$ cat src/rtl/lfsr_stream_crypt.sv
// lfsr_stream_crypt
// Byte-stream LFSR cipher coprocessor. A Start/Ack job either encrypts a
// fixed-length frame (space preamble, message, trailing spaces, each XORed
// with a programmable-tap LFSR, parity in the MSB) or decrypts one. On decrypt
// it checks parity and strips the leading decoded spaces. It can also recover
// the seed from the first cipher byte.
// Ports:
//   Clk, Reset          clock, asynchronous active-high reset
//   Start / Ack         job start request / job complete (held until next Start)
//   mode                00 encrypt, 01/11 decrypt with seed, 10 decrypt with recovery
//   pre_len, msg_len    preamble and message lengths (encrypt only)
//   taps, seed          LFSR feedback mask and start state
//   in_valid/in_ready/in_data     input byte stream
//   out_valid/out_ready/out_data  output byte stream (single register stage)
//   out_len             bytes emitted in the current or last job
//   parity_errs         saturating decrypt parity-error count
//   busy                job running
module lfsr_stream_crypt #(
    parameter int LFSR_W    = 7,
    parameter int FRAME_LEN = 64,
    parameter int PRE_MIN   = 10,
    parameter int PRE_MAX   = 15
) (
    input  logic              Clk,
    input  logic              Reset,
    input  logic              Start,
    output logic              Ack,
    input  logic [1:0]        mode,
    input  logic [7:0]        pre_len,
    input  logic [7:0]        msg_len,
    input  logic [LFSR_W-1:0] taps,
    input  logic [LFSR_W-1:0] seed,
    input  logic              in_valid,
    output logic              in_ready,
    input  logic [LFSR_W:0]   in_data,
    output logic              out_valid,
    input  logic              out_ready,
    output logic [LFSR_W:0]   out_data,
    output logic [7:0]        out_len,
    output logic [7:0]        parity_errs,
    output logic              busy
);

    localparam int SW = $clog2(FRAME_LEN + 1);
    localparam logic [8:0]        FRAME_L9 = 9'(FRAME_LEN);
    localparam logic [8:0]        PRE_MIN9 = 9'(PRE_MIN);
    localparam logic [8:0]        PRE_MAX9 = 9'(PRE_MAX);
    localparam logic [LFSR_W-1:0] SPACE    = LFSR_W'(32'h20);
    localparam logic [LFSR_W-1:0] ONE      = LFSR_W'(32'h1);

    typedef enum logic [1:0] {ST_IDLE = 2'd0, ST_RUN = 2'd1, ST_DONE = 2'd2} state_t;

    function automatic logic [LFSR_W-1:0] lfsr_next(input logic [LFSR_W-1:0] s,
                                                    input logic [LFSR_W-1:0] t);
        return {s[LFSR_W-2:0], ^(s & t)};
    endfunction

    function automatic logic parity(input logic [LFSR_W-1:0] v);
        return ^v;
    endfunction

    state_t            state_r, state_nx_s;
    logic [LFSR_W-1:0] lfsr_r, taps_r, cur_s, plain_s, ciph_s;
    logic [SW-1:0]     slot_r;
    logic [1:0]        mode_r;
    logic [8:0]        pre_r, msg_end_r, pre_clamp_s, room_s, msg_clamp_s, slot9_s;
    logic              strip_r, out_valid_r, ack_r, busy_r;
    logic [LFSR_W:0]   out_data_r, res_s;
    logic [7:0]        out_len_r, perr_r;
    logic              start_s, enc_s, slot_live_s, need_in_s, room_out_s, fire_s;
    logic              emit_s, perr_hit_s;

    // Job control: start acceptance, length clamping and slot handshake.
    always_comb begin
        start_s = Start && (state_r != ST_RUN);
        if ({1'b0, pre_len} < PRE_MIN9) begin
            pre_clamp_s = PRE_MIN9;
        end else if ({1'b0, pre_len} > PRE_MAX9) begin
            pre_clamp_s = PRE_MAX9;
        end else begin
            pre_clamp_s = {1'b0, pre_len};
        end
        room_s      = FRAME_L9 - pre_clamp_s;
        msg_clamp_s = ({1'b0, msg_len} > room_s) ? room_s : {1'b0, msg_len};
        slot9_s     = 9'(slot_r);
        enc_s       = (mode_r == 2'b00);
        slot_live_s = (slot9_s < FRAME_L9);
        // Encrypt pads need no input; every decrypt slot consumes one byte.
        need_in_s   = enc_s ? ((slot9_s >= pre_r) && (slot9_s < msg_end_r)) : 1'b1;
        room_out_s  = !out_valid_r || out_ready;
        fire_s      = (state_r == ST_RUN) && slot_live_s && room_out_s &&
                      (!need_in_s || in_valid);
    end

    // Slot datapath: LFSR state in use, cipher/plain value, strip and parity.
    always_comb begin
        // Seed recovery: slot 0 state is chosen so that the byte decodes to a space.
        if ((mode_r == 2'b10) && (slot_r == SW'(0))) begin
            cur_s = in_data[LFSR_W-1:0] ^ SPACE;
        end else begin
            cur_s = lfsr_r;
        end
        plain_s    = SPACE;
        ciph_s     = {LFSR_W{1'b0}};
        res_s      = {(LFSR_W+1){1'b0}};
        emit_s     = 1'b1;
        perr_hit_s = 1'b0;
        if (enc_s) begin
            plain_s = need_in_s ? in_data[LFSR_W-1:0] : SPACE;
            ciph_s  = plain_s ^ cur_s;
            res_s   = {parity(ciph_s), ciph_s};
        end else begin
            ciph_s     = in_data[LFSR_W-1:0];
            plain_s    = ciph_s ^ cur_s;
            res_s      = {1'b0, plain_s};
            emit_s     = !(strip_r && (plain_s == SPACE));
            perr_hit_s = (in_data[LFSR_W] != parity(ciph_s));
        end
    end

    // Next-state logic; DONE is entered on the edge that drains the last byte.
    always_comb begin
        case (state_r)
            ST_IDLE: state_nx_s = start_s ? ST_RUN : ST_IDLE;
            ST_RUN:  state_nx_s = (!slot_live_s && room_out_s) ? ST_DONE : ST_RUN;
            ST_DONE: state_nx_s = start_s ? ST_RUN : ST_DONE;
            default: state_nx_s = ST_IDLE;
        endcase
    end

    // State register with registered Ack and busy.
    always_ff @(posedge Clk or posedge Reset) begin
        if (Reset) begin
            state_r <= ST_IDLE;
            ack_r   <= 1'b0;
            busy_r  <= 1'b0;
        end else begin
            state_r <= state_nx_s;
            ack_r   <= (state_nx_s == ST_DONE);
            busy_r  <= (state_nx_s == ST_RUN);
        end
    end

    // Job configuration latched when a Start is accepted.
    always_ff @(posedge Clk or posedge Reset) begin
        if (Reset) begin
            mode_r    <= 2'b00;
            taps_r    <= {LFSR_W{1'b0}};
            pre_r     <= 9'd0;
            msg_end_r <= 9'd0;
        end else if (start_s) begin
            mode_r    <= mode;
            taps_r    <= taps;
            pre_r     <= pre_clamp_s;
            msg_end_r <= pre_clamp_s + msg_clamp_s;
        end else begin
            mode_r    <= mode_r;
            taps_r    <= taps_r;
            pre_r     <= pre_r;
            msg_end_r <= msg_end_r;
        end
    end

    // LFSR, slot counter and preamble-strip flag advance once per processed slot.
    always_ff @(posedge Clk or posedge Reset) begin
        if (Reset) begin
            lfsr_r  <= ONE;
            slot_r  <= SW'(0);
            strip_r <= 1'b1;
        end else if (start_s) begin
            lfsr_r  <= (seed == {LFSR_W{1'b0}}) ? ONE : seed;
            slot_r  <= SW'(0);
            strip_r <= 1'b1;
        end else if (fire_s) begin
            lfsr_r  <= lfsr_next(cur_s, taps_r);
            slot_r  <= slot_r + SW'(1);
            strip_r <= strip_r && !emit_s;
        end else begin
            lfsr_r  <= lfsr_r;
            slot_r  <= slot_r;
            strip_r <= strip_r;
        end
    end

    // Single-stage output register; holds while stalled.
    always_ff @(posedge Clk or posedge Reset) begin
        if (Reset) begin
            out_valid_r <= 1'b0;
            out_data_r  <= {(LFSR_W+1){1'b0}};
        end else if (fire_s && emit_s) begin
            out_valid_r <= 1'b1;
            out_data_r  <= res_s;
        end else if (out_ready) begin
            out_valid_r <= 1'b0;
            out_data_r  <= out_data_r;
        end else begin
            out_valid_r <= out_valid_r;
            out_data_r  <= out_data_r;
        end
    end

    // Emitted-byte and saturating parity-error counters.
    always_ff @(posedge Clk or posedge Reset) begin
        if (Reset) begin
            out_len_r <= 8'd0;
            perr_r    <= 8'd0;
        end else if (start_s) begin
            out_len_r <= 8'd0;
            perr_r    <= 8'd0;
        end else if (fire_s) begin
            out_len_r <= emit_s ? (out_len_r + 8'd1) : out_len_r;
            perr_r    <= (perr_hit_s && (perr_r != 8'hFF)) ? (perr_r + 8'd1) : perr_r;
        end else begin
            out_len_r <= out_len_r;
            perr_r    <= perr_r;
        end
    end

    assign in_ready    = (state_r == ST_RUN) && slot_live_s && room_out_s && need_in_s;
    assign out_valid   = out_valid_r;
    assign out_data    = out_data_r;
    assign out_len     = out_len_r;
    assign parity_errs = perr_r;
    assign Ack         = ack_r;
    assign busy        = busy_r;

endmodule

$ cat config.mk
export PLATFORM = ihp-sg13g2
export DESIGN_NAME = lfsr_stream_crypt
export DESIGN_NICKNAME = d
export VERILOG_FILES = /design/src/rtl/lfsr_stream_crypt.sv
export SDC_FILE = /design/constraint.sdc
export NUM_CORES = 1
export LEC_CHECK = 0
export BUFFER_PORTS_ARGS = -buffer_cell sg13g2_buf_2
export CORE_AREA = 18 18 142 145
export CTS_BUF_LIST = sg13g2_buf_8 sg13g2_buf_16
export CTS_CLUSTER_DIAMETER = 120
export DETAILED_ROUTE_END_ITERATION = 10
export DIE_AREA = 0 0 160 163
export PLACE_DENSITY = 0.77
export SETUP_SLACK_MARGIN = 0.15
export SLEW_MARGIN = 20
export SYNTH_ARGS = -nofsm -noshare
export SYNTH_HDL_FRONTEND = slang
export SYNTH_SLANG_ARGS = --single-unit
$ cat constraint.sdc
create_clock -name Clk -period 1.6 [get_ports Clk]
set_clock_uncertainty 0.05 [all_clocks]
set_input_delay 0.32 -clock Clk [delete_from_list [all_inputs] [get_ports Clk]]
set_output_delay 0.32 -clock Clk [all_outputs]
set_load 0.03 [all_outputs]
$ cat ihp-sg13g2_excerpts/config.mk
# From ihp-sg13g2/config.mk (excerpt)
# The design's config.mk overrides what is set with ?=.
export DONT_USE_CELLS += \
sg13g2_lgcp_1 \
sg13g2_sighold \
sg13g2_slgcp_1 \
sg13g2_dfrbp_2
export IO_PLACER_V ?= Metal2
export IO_PLACER_H ?= Metal3
export CORE_MARGIN ?= 17.5
export PLACE_DENSITY ?= 0.65
export MIN_ROUTING_LAYER    ?= Metal2
export MAX_ROUTING_LAYER    ?= Metal5
$ cat ihp-sg13g2_excerpts/tech.lef
# From ihp-sg13g2/lef/sg13g2_tech.lef (excerpt)
LAYER Metal1
  TYPE ROUTING ;
  DIRECTION HORIZONTAL ;
  PITCH 0.42 ;
  WIDTH 0.16 ;
END Metal1
LAYER Metal2
  TYPE ROUTING ;
  DIRECTION VERTICAL ;
  PITCH 0.48 ;
  WIDTH 0.20 ;
END Metal2
LAYER Metal3
  TYPE ROUTING ;
  DIRECTION HORIZONTAL ;
  PITCH 0.42 ;
  WIDTH 0.20 ;
END Metal3
LAYER Metal4
  TYPE ROUTING ;
  DIRECTION VERTICAL ;
  PITCH 0.48 ;
  WIDTH 0.20 ;
END Metal4
LAYER Metal5
  TYPE ROUTING ;
  DIRECTION HORIZONTAL ;
  PITCH 0.42 ;
  WIDTH 0.20 ;
END Metal5
# From ihp-sg13g2/lef/sg13g2_stdcell.lef (excerpt)
SITE CoreSite
  CLASS CORE ;
  SIZE 0.48 BY 3.78 ;
END CoreSite
$ cat ihp-sg13g2_excerpts/setRC.tcl
# From ihp-sg13g2/setRC.tcl (excerpt)
# Resistance in kohm and capacitance in pF, per um of wire. Final timing uses extracted values instead.
set_layer_rc -layer Metal2 -resistance 2.53519E-03 -capacitance 1.69121E-04
set_layer_rc -layer Metal3 -resistance 1.54329E-03 -capacitance 1.82832E-04
set_layer_rc -layer Metal4 -resistance 6.31424E-04 -capacitance 1.66454E-04
set_layer_rc -layer Metal5 -resistance 6.84051E-04 -capacitance 8.57431E-05
set_wire_rc -signal -resistance 2.07259E-03 -capacitance 1.73072E-04
set_wire_rc -clock -resistance 2.48603E-03 -capacitance 1.44812E-04
$ cat ihp-sg13g2_excerpts/cells.lib
/* Parts of the Liberty data used for synthesis and timing (excerpt, values as in the source).
   Cells: for some kinds of gate, the type with the most instances after synthesis (run 1). Some
   cells of the worst setup path after synthesis (run 1) are included. Delay tables are given for
   some arcs of that path. Of an arc's conditions, only those that set its delay on the path are
   kept. Further tables are examples, with their first few index points only. Other cells,
   attributes and tables are omitted. */
/* ihp-sg13g2/lib/sg13g2_stdcell_typ_1p20V_25C.lib */
library (sg13g2_stdcell_typ_1p20V_25C) {
  delay_model : table_lookup;
  capacitive_load_unit (1,pf);
  leakage_power_unit : "1pW";
  time_unit : "1ns";
  voltage_unit : "1V";
  input_threshold_pct_fall : 50;
  input_threshold_pct_rise : 50;
  nom_temperature : 25;
  nom_voltage : 1.2;
  output_threshold_pct_fall : 50;
  output_threshold_pct_rise : 50;
  slew_lower_threshold_pct_fall : 20;
  slew_lower_threshold_pct_rise : 20;
  slew_upper_threshold_pct_fall : 80;
  slew_upper_threshold_pct_rise : 80;
  operating_conditions (sg13g2_stdcell_typ_1p20V_25C) {
    process : 1;
    temperature : 25;
    voltage : 1.2;
  }
  lu_table_template (TIMING_DELAY_7x7ds1) {
    variable_1 : input_net_transition;
    variable_2 : total_output_net_capacitance;
  }
  power_lut_template (passive_POWER_7x1ds1) {
    variable_1 : input_transition_time;
  }
  cell (sg13g2_a21oi_1) {
    area : 9.072;
    cell_leakage_power : 114.477;
    pin (Y) {
      direction : "output";
      function : "!((A1*A2)+B1)";
    }
    pin (A1) {
      direction : "input";
      capacitance : 0.00301392;
    }
    pin (A2) {
      direction : "input";
      capacitance : 0.00304949;
    }
    pin (B1) {
      direction : "input";
      capacitance : 0.00287829;
    }
  }
  cell (sg13g2_a221oi_1) {
    area : 14.5152;
    pin (Y) {
      direction : "output";
      function : "!((A1*A2)+(B1*B2)+C1)";
      timing () {
        related_pin : "B2";
        timing_sense : negative_unate;
        timing_type : combinational;
        when : "(A1 * !A2 * B1 * !C1)";
        cell_rise (TIMING_DELAY_7x7ds1) {
          index_1 ("0.0186, 0.0966, 0.174, 0.3294, 0.6408, 1.263, 2.5074");
          index_2 ("0.001, 0.0234, 0.039, 0.0648, 0.108, 0.18, 0.3");
          values ( \
            "0.107336, 0.3069, 0.444153, 0.670791, 1.05023, 1.68157, 2.73412", \
            "0.136267, 0.33759, 0.475176, 0.70241, 1.08132, 1.71433, 2.76564", \
            "0.157489, 0.364341, 0.502094, 0.729024, 1.10886, 1.74051, 2.79396", \
            "0.190059, 0.415989, 0.55627, 0.784059, 1.16386, 1.79589, 2.8489", \
            "0.23475, 0.5061, 0.657984, 0.894278, 1.27707, 1.90975, 2.9628", \
            "0.292029, 0.639331, 0.81966, 1.08393, 1.48967, 2.13348, 3.18669", \
            "0.375875, 0.83052, 1.06028, 1.38107, 1.84952, 2.54799, 3.6347" \
          );
        }
      }
    }
    pin (A1) {
      direction : "input";
      capacitance : 0.00296655;
    }
    pin (A2) {
      direction : "input";
      capacitance : 0.00300247;
    }
    pin (B1) {
      direction : "input";
      capacitance : 0.00292453;
    }
    pin (B2) {
      direction : "input";
      capacitance : 0.00302059;
    }
    pin (C1) {
      direction : "input";
      capacitance : 0.0028559;
    }
  }
  cell (sg13g2_dfrbpq_1) {
    area : 48.9888;
    cell_leakage_power : 510.516;
    pin (Q) {
      direction : "output";
      function : "IQ";
    }
    pin (CLK) {
      direction : "input";
      capacitance : 0.00276968;
      internal_power () {
        rise_power (passive_POWER_7x1ds1) {
          index_1 ("0.0186, 0.0966, 0.174");
          values ( \
            "0.0110468, 0.0106605, 0.0106869" \
          );
        }
      }
    }
    pin (D) {
      direction : "input";
      capacitance : 0.00141962;
    }
    pin (RESET_B) {
      direction : "input";
      capacitance : 0.00508666;
    }
    ff (IQ,IQN) {
      clear : "RESET_B'";
      clocked_on : "CLK";
      next_state : "D";
    }
  }
  cell (sg13g2_nand2_1) {
    area : 7.2576;
    cell_leakage_power : 81.2456;
    pin (Y) {
      direction : "output";
      function : "!(A*B)";
    }
    pin (A) {
      direction : "input";
      capacitance : 0.00288593;
    }
    pin (B) {
      direction : "input";
      capacitance : 0.00297812;
    }
  }
  cell (sg13g2_nand4_1) {
    area : 10.8864;
    pin (Y) {
      direction : "output";
      function : "!(A*B*C*D)";
      timing () {
        related_pin : "C";
        timing_sense : negative_unate;
        timing_type : combinational;
        cell_fall (TIMING_DELAY_7x7ds1) {
          index_1 ("0.0186, 0.0966, 0.174, 0.3294, 0.6408, 1.263, 2.5074");
          index_2 ("0.001, 0.0234, 0.039, 0.0648, 0.108, 0.18, 0.3");
          values ( \
            "0.0791897, 0.257114, 0.379621, 0.581898, 0.920276, 1.48483, 2.42468", \
            "0.10484, 0.287102, 0.410026, 0.612881, 0.951772, 1.51633, 2.45636", \
            "0.122763, 0.31317, 0.436788, 0.639716, 0.978718, 1.5433, 2.48382", \
            "0.149237, 0.359991, 0.487556, 0.692292, 1.03187, 1.59691, 2.53813", \
            "0.184844, 0.43981, 0.57861, 0.793643, 1.13878, 1.70466, 2.64554", \
            "0.231357, 0.56474, 0.728882, 0.968928, 1.3381, 1.91894, 2.86522", \
            "0.305536, 0.750595, 0.96008, 1.24848, 1.67121, 2.30329, 3.28792" \
          );
        }
      }
    }
    pin (A) {
      direction : "input";
      capacitance : 0.00287103;
    }
    pin (B) {
      direction : "input";
      capacitance : 0.00301034;
    }
    pin (C) {
      direction : "input";
      capacitance : 0.00302907;
    }
    pin (D) {
      direction : "input";
      capacitance : 0.00299934;
    }
  }
  cell (sg13g2_nor2_1) {
    area : 7.2576;
    cell_leakage_power : 82.9235;
    pin (Y) {
      direction : "output";
      function : "!(A+B)";
    }
    pin (A) {
      direction : "input";
      capacitance : 0.00304068;
    }
    pin (B) {
      direction : "input";
      capacitance : 0.00291906;
    }
  }
  cell (sg13g2_o21ai_1) {
    area : 9.072;
    cell_leakage_power : 126.64;
    pin (Y) {
      direction : "output";
      function : "!((A1+A2)*B1)";
    }
    pin (A1) {
      direction : "input";
      capacitance : 0.00337155;
    }
    pin (A2) {
      direction : "input";
      capacitance : 0.0033406;
    }
    pin (B1) {
      direction : "input";
      capacitance : 0.00320963;
    }
  }
}
======== Yosys cells after proc, flatten, opt, wreduce, memory -nomap -nowiden ========
Index checks and enable logic that the tools add are counted.
word-level totals
  memory bits (read-only) ................. 0
  memory bits (writable) .................. 0
  memories ................................ 0
  register bits ........................... 71
  latch bits .............................. 0
  output and inout bits ................... 28
  word-level logic and storage cells ...... 98
  bits of input ports ..................... 45
operators by class
  reductions and logical operators ........ 32
  shifts and indexed selects .............. 0
  multiply operators ...................... 0
  eq/ne operators ......................... 9
  muxes and demuxes ....................... 28
  bitwise operators ....................... 4
  $add $sub $neg .......................... 5
  order comparisons ....................... 6
  div/mod/pow operators ................... 0
operator list
  kind                                                                   count
  8-bit 2-to-1 mux                                                       9
  7-bit 2-to-1 mux                                                       7
  7-bit XOR reduction                                                    3
  8-bit by 1-bit adder with 8-bit output (second input constant)         2
  7-bit zero test                                                        2
  7-bit bitwise XOR                                                      2
  1-bit logical AND                                                      12
  9-bit adder                                                            1
  7-bit by 9-bit >= comparator with 1-bit output                         1
  8-bit by 9-bit > comparator with 1-bit output                          1
  7-bit by 9-bit < comparator with 1-bit output                          1
  9-bit 2-to-1 mux                                                       1
  7-bit by 9-bit subtractor with 9-bit output (first input constant)     1
  8-bit by 4-bit > comparator with 1-bit output (second input constant)  1
  8-bit by 4-bit < comparator with 1-bit output (second input constant)  1
  1-bit 2-to-1 mux                                                       8
  8-bit inequality test (second input constant)                          1
  2-bit nonzero test                                                     4
  7-bit by 1-bit adder with 7-bit output (second input constant)         1
  7-bit AND                                                              1
  7-bit by 6-bit == test with 1-bit output (second input constant)       1
  7-bit < comparator (second input constant)                             1
  2-bit == test (second input constant)                                  3
  2-bit case mux with 3 select lines                                     1
  other kinds (9)                                                        18

======== Depth between registers and ports, before layout ========
Gate-level depths: netlist (run 1).
  depth after elaboration ................. 12
  mapped depth ............................ 12
  depth with buffers taken out ............ 8

======== Worst setup path after synthesis (run 1) ========
OpenSTA, ideal clock, no wires.
  path type ............................... input to register
  from .................................... input pre_len[3]
  to ...................................... register msg_end_r[4]
  setup slack ............................. -0.070 ns
  stages .................................. 10
  data required time ...................... 1.434 ns
  arrival time ............................ 1.504 ns
  cell sequence ........................... buf_8 > and2_1 > buf_2 > nand3b_1 > a221oi_1 > or3_1 > a21o_1 > nand4_1 > a221oi_1 > or3_1
between the ends
  cells in the longest elaborated chain, start to end .. 7
ends and longest elaborated chain
  item                                           RTL line  RTL
  start, declared                                29        input logic [7:0] pre_len,
  8-bit by 4-bit > comparator with 1-bit output  78        end else if ({1'b0, pre_len} > PRE_MAX9) begin
  8-bit 2-to-1 mux                               78
  8-bit 2-to-1 mux *                             76        if ({1'b0, pre_len} < PRE_MIN9) begin
  7-bit by 9-bit subtractor with 9-bit output    83        room_s = FRAME_L9 - pre_clamp_s;
  8-bit by 9-bit > comparator with 1-bit output  84        msg_clamp_s = ({1'b0, msg_len} > room_s) ? room_s : {1'b0, msg_len};
  9-bit 2-to-1 mux                               84
  9-bit adder *                                  155       msg_end_r <= pre_clamp_s + msg_clamp_s;
  end signal, assigned                           155
  end signal, assigned                           160       msg_end_r <= msg_end_r;
  end, declared                                  66        logic [8:0] pre_r, msg_end_r, pre_clamp_s, room_s, msg_clamp_s, slot9_s;
Every way passes the cells marked *; elsewhere a longest branch is shown, timed or not.
A chain may end at the register's enable or synchronous reset.

======== Worst setup path in the final report (run 1) ========
  from .................................... register slot_r[1]
  to ...................................... register strip_r
between the ends
  cells in the longest elaborated chain, start to end .. 12
ends and longest elaborated chain
  item                                      RTL line  RTL
  start, declared                           64        logic [SW-1:0] slot_r;
  start signal, assigned                    176       slot_r <= slot_r + SW'(1);
  start signal, assigned                    180       slot_r <= slot_r;
  7-bit zero test                           98        if ((mode_r == 2'b10) && (slot_r == SW'(0))) begin
  1-bit logical AND                         98
  7-bit 2-to-1 mux                          98
  7-bit bitwise XOR                         114       plain_s = ciph_s ^ cur_s;
  7-bit by 6-bit == test with 1-bit output  116       emit_s = !(strip_r && (plain_s == SPACE));
  1-bit logical AND                         116
  1-bit zero test                           116
  1-bit 2-to-1 mux                          108       if (enc_s) begin
  1-bit zero test                           177       strip_r <= strip_r && !emit_s;
  1-bit logical AND                         177
  1-bit 2-to-1 mux                          174       end else if (fire_s) begin
  1-bit 2-to-1 mux                          170       end else if (start_s) begin
  end signal, assigned                      177
  end signal, assigned                      181       strip_r <= strip_r;
  end, declared                             67        logic strip_r, out_valid_r, ack_r, busy_r;
Several ways; a longest one is shown, not always the timed one. The select of a mux whose other input is x is not followed.

======== The excerpt's cells in the synthesized netlist (run 1) ========
cells by type
  library cell      count  total area (sq um)
  dfrbpq_1          62     3,037.3
  nor2_1            45     326.6
  nand2_1           43     312.1
  o21ai_1           40     362.9
  a21oi_1           32     290.3
  nand4_1           17     185.1
  a221oi_1          4      58.1
  other types (26)  281    3,223.9
  total             524    7,796.2

======== Slew, load and delay along the worst setup path after synthesis (run 1) ========
OpenSTA, ideal clock, no wires.
launch
  path type ............................... input to register
  input arrival ........................... 0.3200 ns
arcs
  library cell  pins   edges       slew at the input (ns)  load (pF)  arc delay (ns)
  buf_8         A->X   rise->rise  0.0000                  0.0232     0.0555
  and2_1        B->X   rise->rise  0.0242                  0.0027     0.0782
  buf_2         A->X   rise->rise  0.0254                  0.0187     0.0865
  nand3b_1      C->Y   rise->fall  0.0496                  0.0144     0.1531
  a221oi_1      A2->Y  fall->rise  0.1524                  0.0025     0.1773
  or3_1         C->X   rise->rise  0.1061                  0.0085     0.1179
  a21o_1        A2->X  rise->rise  0.0473                  0.0062     0.1134
  nand4_1       C->Y   rise->fall  0.0415                  0.0083     0.1452
  a221oi_1      B2->Y  fall->rise  0.1316                  0.0025     0.1595
  or3_1         C->X   rise->rise  0.1083                  0.0014     0.0973
end of the path
  arrival time ............................ 1.5040 ns
  data required time ...................... 1.4341 ns
  setup slack ............................. -0.0698 ns

==> results by group, run 1 <==
Outcome
  • Outcome: finished with violations
  • Failing checks: fanout limit, setup timing

Cells and area
  • Register Area: 3050 sq um
  • Post-Layout Cell Count: roughly 730
  • # nets final: 779
  • Ant diodes: 0
  • Fraction of layout cells with a size suffix above 1: 23.7%
  • Multi-input logic area: 4330 sq um
  • FILL cells: 669
  • Layout area overhead: 35.9%

Power
  • Leakage power: roughly 0.40 uW
  • Sw Ratio: 30.9%
  • Pwr/cell area: between 800 and 900 nW/um^2
  • Clock network power share: 21.8%
  • Logic pwr share: between 40% and 50%
  • Psw: between 2000 and 3000 uW
  • Sequential power share: 33.6%
  • Peak supply drop: roughly 14 mV
  • Pint: 6560 uW

Worst setup path
  • CP Data Required Time: 1720 ps
  • Crit Path Max Fanout: 5
  • Critical Path AT: ~2200 ps
  • CP Cell Sequence: nand2b_1, a221oi_1, a21oi_1, o21ai_1, buf_1, buf_1, buf_1, a21o_2, nand3_1, buf_4, buf_1, buf_1, buf_1, buf_1, buf_1, buf_1, nand2_1
  • Worst Path Buf+Inv: 10
  • Critical path's slowest cell: a221oi_1
  • Worst stage delay on the critical path: 260 ps
  • Crit end category: register
  • Most frequent CP cell: buf_1
  • Critical path launch point type: register
  • CP delay by family, top: buffers and inverters
  • Critical setup path kind: reg2reg

STA
  • Min Hold Slack: 141 ps
  • Rel. slew slack: 89.3%
  • Tmin final: about 2000 ps
  • Fmax achieved: just under 500 MHz
  • Max-fanout violation count: 1
  • Worst-margin pin slew: 268 ps
  • Endpoints failing setup: 33
  • RSZ-0062 raised after global routing: yes
  • Tcrit/Tclk final: 127%
  • Final setup TNS: -11710 ps
  • Final Slew Violations: 0
  • Fin. Hold Viols: 0
  • Final worst slack: -429 ps

Synth
  • Synth top area share: approximately two fifths
  • Count leader, synth: dfrbpq_1
  • Ys Warns: 1
  • Syn_area_per_cell: 14.9 sq um
  • Post-Synthesis Cells: 524
  • Sequential fraction of the synthesis area: 39.0%
  • Cell area after synthesis: a little under 8000 sq um
  • Register bit total from synthesis: between 60 and 70
  • Synth top cells by count: 62 x dfrbpq_1, 45 x nor2_1, 43 x nand2_1, 40 x o21ai_1, 32 x a21oi_1
  • Syn nets: 569
  • Synth Flop Type: dfrbpq_1
  • Cell taking the most area after synthesis: dfrbpq_1
  • Synth area leaders: dfrbpq_1 39%, mux2_1 6.5%, xnor2_1 4.8%, o21ai_1 4.7%, nor2_1 4.2%
  • Synth cell types: 33

Clocking
  • CTS Hold Bufs: 0
  • Clk Latency, worst-skew pair: about 290 ps
  • H-tree level count: 4
  • CTS root buf: buf_8
  • Clock Sinks: 62
  • Longest Clk Path Bufs: 2
  • Worst-path clk slew: 30 ps
  • Num CTS Buffers: 17
  • CTS tree: built

Detailed routing
  • Total Wirelength: 19.6 mm
  • First-pass iteration count of the detailed router: 4
  • DR vias: ~4700
  • Metal4 wire len: 1.89 mm
  • Drt initial violations: 380
  • Metal3 Routed Length: 7.41 mm
  • DRC viols: 0
  • Metal2 wire length: 10.3 mm
  • Post-route ant nets: 0
  • Post-DR wirelength/cell: roughly 27 microns
  • Via density: between 6 and 7

Die
  • Core Region: roughly 15000 sq um
  • Die height: roughly 160 microns
  • Die Area: 26100 sq um
  • Tap cells: 0
  • Placement Rows: 33
  • Initial Utilization: 50.7%
  • IO Pins: 73
  • Die Width: around 160 microns

Placed design
  • Port buffer count: 72
  • Post-DP HPWL: 13.3 mm
  • Placer Congestion: 0.507
  • DP Cell Count: 668

Global route
  • First-pass GRT wire length: between 20 and 30 mm
  • Vias in the first global route: 4290
  • Gr ovfl total: 0
  • Initial antenna violation count: 0
  • Total track usage: under 10%
  • Largest net degree at the start of global routing: 17

Hold path
  • Hold Path Class: in2reg

Job
  • Max-cap viol count: 0
## path summary, 6_finish.rpt
kind | startpoint | endpoint | slack, ps | depth (start not counted)
max | slot_r[1] | strip_r | -430 | 17
min | Start | Ack | 140 | 2
max reg2reg | slot_r[1] | strip_r | -430 | 17
min reg2reg | out_data[0] | out_data[0] | 240 | 2
max in group asynchronous | Reset | out_data[0] | 790 | 4
min in group asynchronous | Reset | parity_errs[2] | 250 | 2
## cell usage in the layout, fill, tap and decap left out, types with 2 or more instances in the layout
master	synthesis	routed
a21o_1	10	10
a21o_2	2	2
a21oi_1	32	20
a21oi_2	1	13
a221oi_1	4	4
a22oi_1	8	8
and2_1	16	16
and3_1	7	6
and4_1	3	3
buf_1	27	120
buf_16	0	21
buf_2	8	94
buf_4	6	2
buf_8	3	15
dfrbpq_1	62	56
dfrbpq_2	0	6
inv_1	25	25
mux2_1	28	28
nand2_1	43	42
nand2b_1	12	12
nand3_1	25	25
nand3b_1	3	3
nand4_1	17	17
nor2_1	45	43
nor2_2	0	2
nor2b_1	15	14
nor3_1	14	9
nor3_2	1	6
nor4_2	6	8
o21ai_1	40	40
or2_1	6	6
or3_1	4	4
or4_1	7	7
xnor2_1	26	26
xor2_1	15	15
## final cells by class
cell class	count	share of cell area, %
clock inverter	2	0.103
clock buffer	17	7.07
sequential	62	28.8
multi-input combinational	393	40.9
timing repair buffer	235	21.8
inverter	25	1.35
## cells by family after synthesis
group | Yosys count | share of synthesized area, %
AOI/OAI and AO/OA | 97 | 12.4
xor gates and xnor gates | 41 | 7.63
buffers and inverters | 69 | 7.21
DFF | 62 | 39.0
muxes | 28 | 6.52
and+or+nand+nor | 227 | 27.3
## registers in the layout, summed over array words and instances, names as in the netlist
register     count
Ack              1
msg_end_r        7
out_data         8
mode_r           2
parity_errs      8
pre_r            4
lfsr_r           7
out_valid        1
slot_r           7
taps_r           7
strip_r          1
busy             1
out_len          8
## per-stage QoR
stage / setup slack [ps] / utilization [%] / total power (uW) / area (sq um)
finish: -429 / 68.9 / 9500 / 10600
detailed placement: -173 / 58.8 / 6340 / 9040
floorplan: -31.6 / - / 5470 / 7980
global route: -508 / 68.9 / 9930 / 10600
global placement: -105 / 58.8 / 6240 / 9040
CTS: -216 / 66.1 / 8840 / 10200
## worst register-to-register path, stage delays in order (launching register included)
cell      delay [ps]
dfrbpq_2         210
nand2b_1          70
a221oi_1         260
a21oi_1          140
o21ai_1          190
buf_1            120
buf_1             70
buf_1             70
a21o_2           100
nand3_1          100
buf_4            110
buf_1             70
buf_1             60
buf_1             60
buf_1             70
buf_1             70
buf_1             60
nand2_1           30
## per-layer routing
metal	vias up	share of wire [%]	global-route usage, %
Metal4	4	9.6	0.337
Metal5	-	0.19	0
Metal3	282	38	12.8
Metal2	2186	52	25.7
Metal1	2264	-	-
## power by group through the flow
stage / clock network, uW / registers, uW / logic, uW
after floorplan: 0 / 3270 / 2200
after global placement: 0 / 3170 / 3070
after detailed placement: 0 / 3190 / 3150
after CTS: 2080 / 3180 / 3580
after global routing: 2160 / 3230 / 4540
final: 2070 / 3190 / 4230
## what timing repair did
action                     in CTS  in global routing
gates resized for setup        26                 40
setup endpoints to repair      34                 43
setup buffers                  26                 21
pin swaps                      34                 23
No activity file was read; power rests on OpenSTA's default activity.
==> run 2, diff against run 1 <==
Settings changed: BUFFER_PORTS_ARGS -buffer_cell sg13g2_buf_2 to unset, CORE_AREA 18 18 142 145 to 18 18 140 143, DIE_AREA 0 0 160 163 to 0 0 158 161, DONT_BUFFER_PORTS set to 1, PLACE_DENSITY 0.77 to 0.73, SLEW_MARGIN 20 to 40.
==> run 2 against run 1 <==
  * The run still ends with fanout limit, setup timing unresolved
  * Design area is 10% lower
  * Sequential power is 3% higher
  * Count of clock-buffer cells in the layout stayed put
  * Worst hold slack worse by 80 ps
  * Register-to-register slack better by 180 ps
  * Wire length is 7.6% lower
  * Sequential cell count stayed put
  * Die area is 2.5% lower
  * Total power is 6.7% lower
  * First-iteration DRC count is 8.7% lower
  * Highest routed layer unchanged
==> results by group, run 2 (synthesized netlist as in run 1, its figures left out) <==
Detailed routing
  • Post-route ant nets: 0 (unchanged)
  • Via density: 6.84 (+6.0%)
  • Drt initial violations: 347 (-8.7%)
  • Metal3 Routed Length: 6.95 mm (-6.2%)
  • DRC viols: 0 (unchanged)
  • Total Wirelength: 18.1 mm (-7.6%)
  • Post-DR wirelength/cell: 28.8 microns (+7.5%)
  • First-pass iteration count of the detailed router: 5 (+1)
  • DR vias: 4314 (-8.9%)
  • Metal2 wire length: 9.31 mm (-9.7%)
  • Metal4 wire len: 1.87 mm (-0.95%)

Global route
  • First-pass GRT wire length: 26.9 mm (-2.7%)
  • Largest net degree at the start of global routing: 17 (unchanged)
  • Vias in the first global route: 4050 (-5.6%)
  • Gr ovfl total: 0 (unchanged)
  • Total track usage: 9.27% (+0.016 points)
  • Initial antenna violation count: 0 (unchanged)

Cells and area
  • Post-Layout Cell Count: 631 (-14%)
  • Finished Core Util: 64.9% (-3.9 points)
  • Fraction of layout cells with a size suffix above 1: 14.1% (-9.6 points)
  • Layout area overhead: 22.4%
  • FILL cells: 716 (+7.0%)
  • Commonest non-fill, non-tap cell in the layout: buf_1
  • Ant diodes: 0 (unchanged)
  • # nets final: 676 (-13%)
  • Commonest non-fill, non-tap cells in the layout: 99 x buf_1, 57 x dfrbpq_1, 43 x nor2_1

Die
  • Die Width: 158 microns (-1.3%)
  • Core Region: 14700 sq um (-4.5%)
  • Tap cells: 0 (unchanged)
  • Initial Utilization: 53.1% (+2.4 points)
  • Die Area: 25400 sq um (-2.5%)
  • Placement Rows: 32 (-3.0%)
  • IO Pins: 73 (unchanged)
  • Die height: 161 microns (-1.2%)

Clocking
  • Clk Latency, worst-skew pair: 300 ps (about the same)
  • Worst-path clk slew: 30 ps (about the same)
  • Longest Clk Path Bufs: 2 (unchanged)
  • Num CTS Buffers: 17 (unchanged)
  • H-tree level count: 4 (unchanged)
  • Clock Sinks: 62 (unchanged)
  • CTS root buf: buf_8
  • CTS Hold Bufs: 0 (unchanged)
  • CTS tree: built

STA
  • Fmax achieved: 541 MHz (+9.8%)
  • Max-fanout violation count: 1 (unchanged)
  • Rel. slew slack: 89.7% (+0.37 points)
  • Endpoints failing setup: 33 (unchanged)
  • Final worst slack: -248 ps (+181 ps)
  • Fin. Hold Viols: 0 (unchanged)
  • Tmin final: 1850 ps (-181 ps)
  • Tcrit/Tclk final: 115% (-11 points)
  • RSZ-0062 raised after global routing: yes
  • Final Slew Violations: 0 (unchanged)
  • Worst-margin pin slew: 259 ps (-9.36 ps)

Outcome
  • Outcome: finished with violations
  • Failing checks: fanout limit, setup timing

Worst setup path
  • Critical Path AT: 1980 ps (-170 ps)
  • Crit end category: register
  • CP Data Required Time: 1730 ps (about the same)
  • Crit Path Max Fanout: 6 (+1)
  • Critical setup path kind: reg2reg
  • Critical path launch point type: register

Placed design
  • DP Cell Count: 573 (-14%)
  • Port buffer count: 0 (-100%)
  • Post-DP HPWL: 13.0 mm (-2.4%)
  • Placer Congestion: 0.487 (-3.9%)

Power
  • Sw Ratio: 30.6% (-0.35 points)
  • Clock network power share: 23.3% (+1.5 points)
  • Psw: 2710 uW (-7.8%)
  • Logic pwr share: 39.8% (-4.8 points)
  • Sequential power share: 37.0% (+3.4 points)
  • Pint: 6150 uW (-6.2%)
  • Pwr/cell area: 929 nW/um^2 (+3.6%)
  • Leakage power: 0.397 uW (-0.37%)
  • Peak supply drop: 16.6 mV (+20%)

Hold path
  • Hold Path Class: in2reg

Job
  • Max-cap viol count: 0 (unchanged)
-- run 2: through the flow --
step           total power, uW  worst slack (ps)  setup TNS, ps  area [sq um]  hold WS, ps
2_1_floorplan             5470             -31.6          -69.7          7980          213
3_3_place_gp              5980             -51.3           -110          8180          230
3_5_place_dp              6070              -119           -759          8180          235
4_1_cts                   8490              -103           -780          9240         52.6
5_1_grt                   9300              -316          -8030          9540         37.1
6_report                  8860              -248          -5690          9540         60.9
-- run 2: worst paths after layout --
| check | startpoint | slack (ps) | cells past startpoint | end |
|---|---|---|---|---|
| worst max register to register | slot_r[5] | -250 | 12 | out_len[1] |
| worst min-delay path | Start | 60 | 1 | Ack |
| worst max-delay path | slot_r[5] | -250 | 12 | out_len[1] |
| min in group asynchronous | Reset | 210 | 1 | out_len[1] |
| max in group asynchronous | Reset | 920 | 3 | parity_errs[0] |
| worst min register to register | pre_r[2] | 230 | 2 | pre_r[2] |
-- run 2: cell type report --
cell class,count,area [sq um],share of cell area (%)
repair buffers,132,1280,13.5
flip-flops and latches,62,3050,31.9
inverters,25,140,1.46
multi-input cells,393,4310,45.2
clock buffers,17,749,7.85
clock inverters,2,10.9,0.114
-- run 2: what timing repair did --
action                                  4_1_cts  5_1_grt
resized for setup                            24       31
setup buffers                                21       18
endpoints found under the setup margin       32       41
pin swaps                                    17       26
-- run 2: layer usage --
layer	global-route usage (%)	part of all wire, %
Metal4	0.559	10
Metal2	24.9	51
Metal5	0	0.099
Metal3	12.8	38
-- run 2: worst max-delay path, stage by stage, from the launching register on --
cell and delay (ps):
dfrbpq_2 190, nor3_2 170, nand3_1 130, a21o_2 170, and3_2 120, buf_8 80, a21oi_2 90, buf_1 110
nand3_1 150, buf_8 130, buf_8 70, mux2_1 130, a21o_1 120
-- run 2: power groups by stage --
stage | logic [uW] | registers (uW) | clock network, uW
floorplan | 2200 | 3270 | 0
global placement | 2710 | 3270 | 0
detailed placement | 2790 | 3280 | 0
CTS | 3130 | 3280 | 2080
global route | 3820 | 3330 | 2150
finish | 3520 | 3280 | 2060
==> run 3, diff against run 2 <==
Settings changed: PLACE_DENSITY 0.73 to 0.7.
Clock period 1.6 ns to 1.8 ns, I/O delays scaled along.
==> run 3 against run 2 <==
  * The run still ends with fanout limit, setup timing unresolved
  * Design area is 2.9% lower
  * Worst hold slack gained 42 ps
  * Count of clock-buffer cells in the layout did not move
  * Via count shrank 6.8%
  * Critical path depth decreased by 5
  * Combinational power down 14%
  * Critical endpoint is now in_ready
  * Sequential share of layout area rose by 0.92 points
  * Sequential power down 8.5%
  * First-iteration DRC count fell by 26%
  * Wire length down 9.8%
  * Sequential cell count unchanged
  * Worst setup slack gained 220 ps
==> results by group, run 3 (synthesized netlist as in run 1, its figures left out) <==
Power
  • Peak supply drop: 37.1 mV (+120%)
  • Pwr/cell area: 848 nW/um^2 (-8.7%)
  • Leakage power: 0.411 uW (+3.7%)

STA
  • Final setup TNS: -63.2 ps (+5630 ps)
  • Fin. Hold Viols: 0 (unchanged)
  • Max-fanout violation count: 1 (unchanged)
  • Rel. slew slack: 86.7% (-3.0 points)
  • Final Slew Violations: 0 (unchanged)
  • Worst-margin pin slew: 334 ps (+75.5 ps)
  • Tmin final: 1830 ps
  • Min Hold Slack: 103 ps (+41.8 ps)
  • RSZ-0062 raised after global routing: yes
  • Endpoints failing setup: 3 (-91%)
  • Fmax achieved: 546 MHz
  • Final worst slack: -31.6 ps (+216 ps)
  • Tcrit/Tclk final: 102%

Placed design
  • Post-DP HPWL: 12.1 mm (-7.0%)
  • Post-DP Area: 7840 sq um (-4.2%)
  • Port buffer count: 0 (unchanged)
  • DP Cell Count: 541 (-5.6%)
  • Placer Congestion: 0.484 (-0.57%)

Clocking
  • CTS Hold Bufs: 0 (unchanged)
  • Clock Sinks: 62 (unchanged)
  • Longest Clk Path Bufs: 2 (unchanged)
  • Clk Latency, worst-skew pair: 290 ps (about the same)
  • Num CTS Buffers: 17 (unchanged)
  • CTS tree: built
  • H-tree level count: 4 (unchanged)
  • CTS root buf: buf_8
  • Worst-path clk slew: 30 ps (about the same)

Cells and area
  • Ant diodes: 0 (unchanged)
  • Post-Layout Cell Count: 598 (-5.2%)
  • Fraction of layout cells with a size suffix above 1: 13.5% (-0.56 points)
  • Finished Core Util: 63.1% (-1.9 points)
  • Commonest non-fill, non-tap cells in the layout: 71 x buf_1, 59 x dfrbpq_1, 44 x nor2_1
  • # nets final: 643 (-4.9%)
  • Commonest non-fill, non-tap cell in the layout: buf_1
  • Layout area overhead: 18.8%
  • FILL cells: 705 (-1.5%)
  • Design area: 9260 sq um (-2.9%)

Global route
  • Largest net degree at the start of global routing: 17 (unchanged)
  • Vias in the first global route: 3910 (-3.5%)
  • Gr ovfl total: 0 (unchanged)
  • Total track usage: 8.67% (-0.60 points)
  • First-pass GRT wire length: 25.3 mm (-5.9%)
  • Initial antenna violation count: 0 (unchanged)

Detailed routing
  • DR vias: 4021 (-6.8%)
  • Metal4 wire len: 1.05 mm (-44%)
  • Metal3 Routed Length: 6.46 mm (-7.0%)
  • DRC viols: 0 (unchanged)
  • First-pass iteration count of the detailed router: 4 (-1)
  • Total Wirelength: 16.4 mm (-9.8%)
  • Post-route ant nets: 0 (unchanged)
  • Post-DR wirelength/cell: 27.4 microns (-4.8%)
  • Via density: 6.72 (-1.6%)
  • Drt initial violations: 256 (-26%)
  • Metal2 wire length: 8.86 mm (-4.8%)

Die
  • Placement Rows: 32 (unchanged)
  • Initial Utilization: 53.1% (unchanged)
  • Die Width: 158 microns (unchanged)
  • Core Region: 14700 sq um (unchanged)
  • Tap cells: 0 (unchanged)
  • IO Pins: 73 (unchanged)
  • Die height: 161 microns (unchanged)
  • Die Area: 25400 sq um (unchanged)

Hold path
  • Hold Path Class: in2reg

Outcome
  • Failing checks: fanout limit, setup timing
  • Outcome: finished with violations

Worst setup path
  • Critical path launch point type: register
  • Crit end category: output port
  • CP Data Required Time: 1390 ps (-340 ps)
  • Critical Path AT: 1420 ps (-560 ps)
  • Crit Path Max Fanout: 6 (unchanged)
  • Critical setup path kind: reg2out

Job
  • Max-cap viol count: 0 (unchanged)
==> run 3: cell types whose count changed in the layout (fill, tap and decap cells not counted), sizes merged <==
cell	delta
buf	-33
==> run 3: through the flow <==
| step | power (uW) | setup WS [ps] |
|---|---|---|
| after floorplan | 4760 | 113 |
| after global placement | 5190 | 69.2 |
| after detailed placement | 5230 | 44.2 |
| after CTS | 7460 | -7.79 |
| after global routing | 8240 | -149 |
| final | 7850 | -31.6 |
==> run 3: critical path, stage by stage (launching register included) <==
cell and delay [ps]:
dfrbpq_1 180, nor3_2 180, nand2_1 110, or3_1 200
and3_2 150, a21oi_1 120, a21oi_2 100, buf_4 100
==> run 3: cell type report <==
type | count | area (sq um) | area share [%]
multi-input cells | 393 | 4330 | 46.7
flip-flops and latches | 62 | 3040 | 32.9
repair buffers | 99 | 992 | 10.7
clock buffers | 17 | 749 | 8.09
inverters | 25 | 138 | 1.49
clock inverters | 2 | 10.9 | 0.118
==> run 3: timing repair <==
item	4_1_cts	5_1_grt
setup buffers	25	13
pin swaps	37	17
endpoints found under the setup margin	21	38
gates resized for setup	33	24
==> run 3: power by group <==
part | switching, uW | internal, uW
clock network | 490 | 1330
registers | 421 | 2580
logic | 1440 | 1590
total | 2350 | 5500
==> run 3: final timing paths <==
path / start / to / slack, ps / cells after the start
worst max-delay path: slot_r[6] / in_ready / -30 / 7
worst min-delay path: Start / Ack / 100 / 1
worst max register to register: slot_r[2] / out_data[4] / -20 / 14
worst min register to register: strip_r / strip_r / 240 / 2
max in group asynchronous: Reset / pre_r[3] / 1020 / 3
min in group asynchronous: Reset / parity_errs[3] / 200 / 1
==> run 3: metal layers <==
metal / share of wire, % / global-route usage [%] / vias up
Metal1: - / - / 1996
Metal2: 54 / 22.9 / 1841
Metal3: 39 / 12.5 / 180
Metal4: 6.4 / 0.297 / 4
Metal5: 0.043 / 0 / -
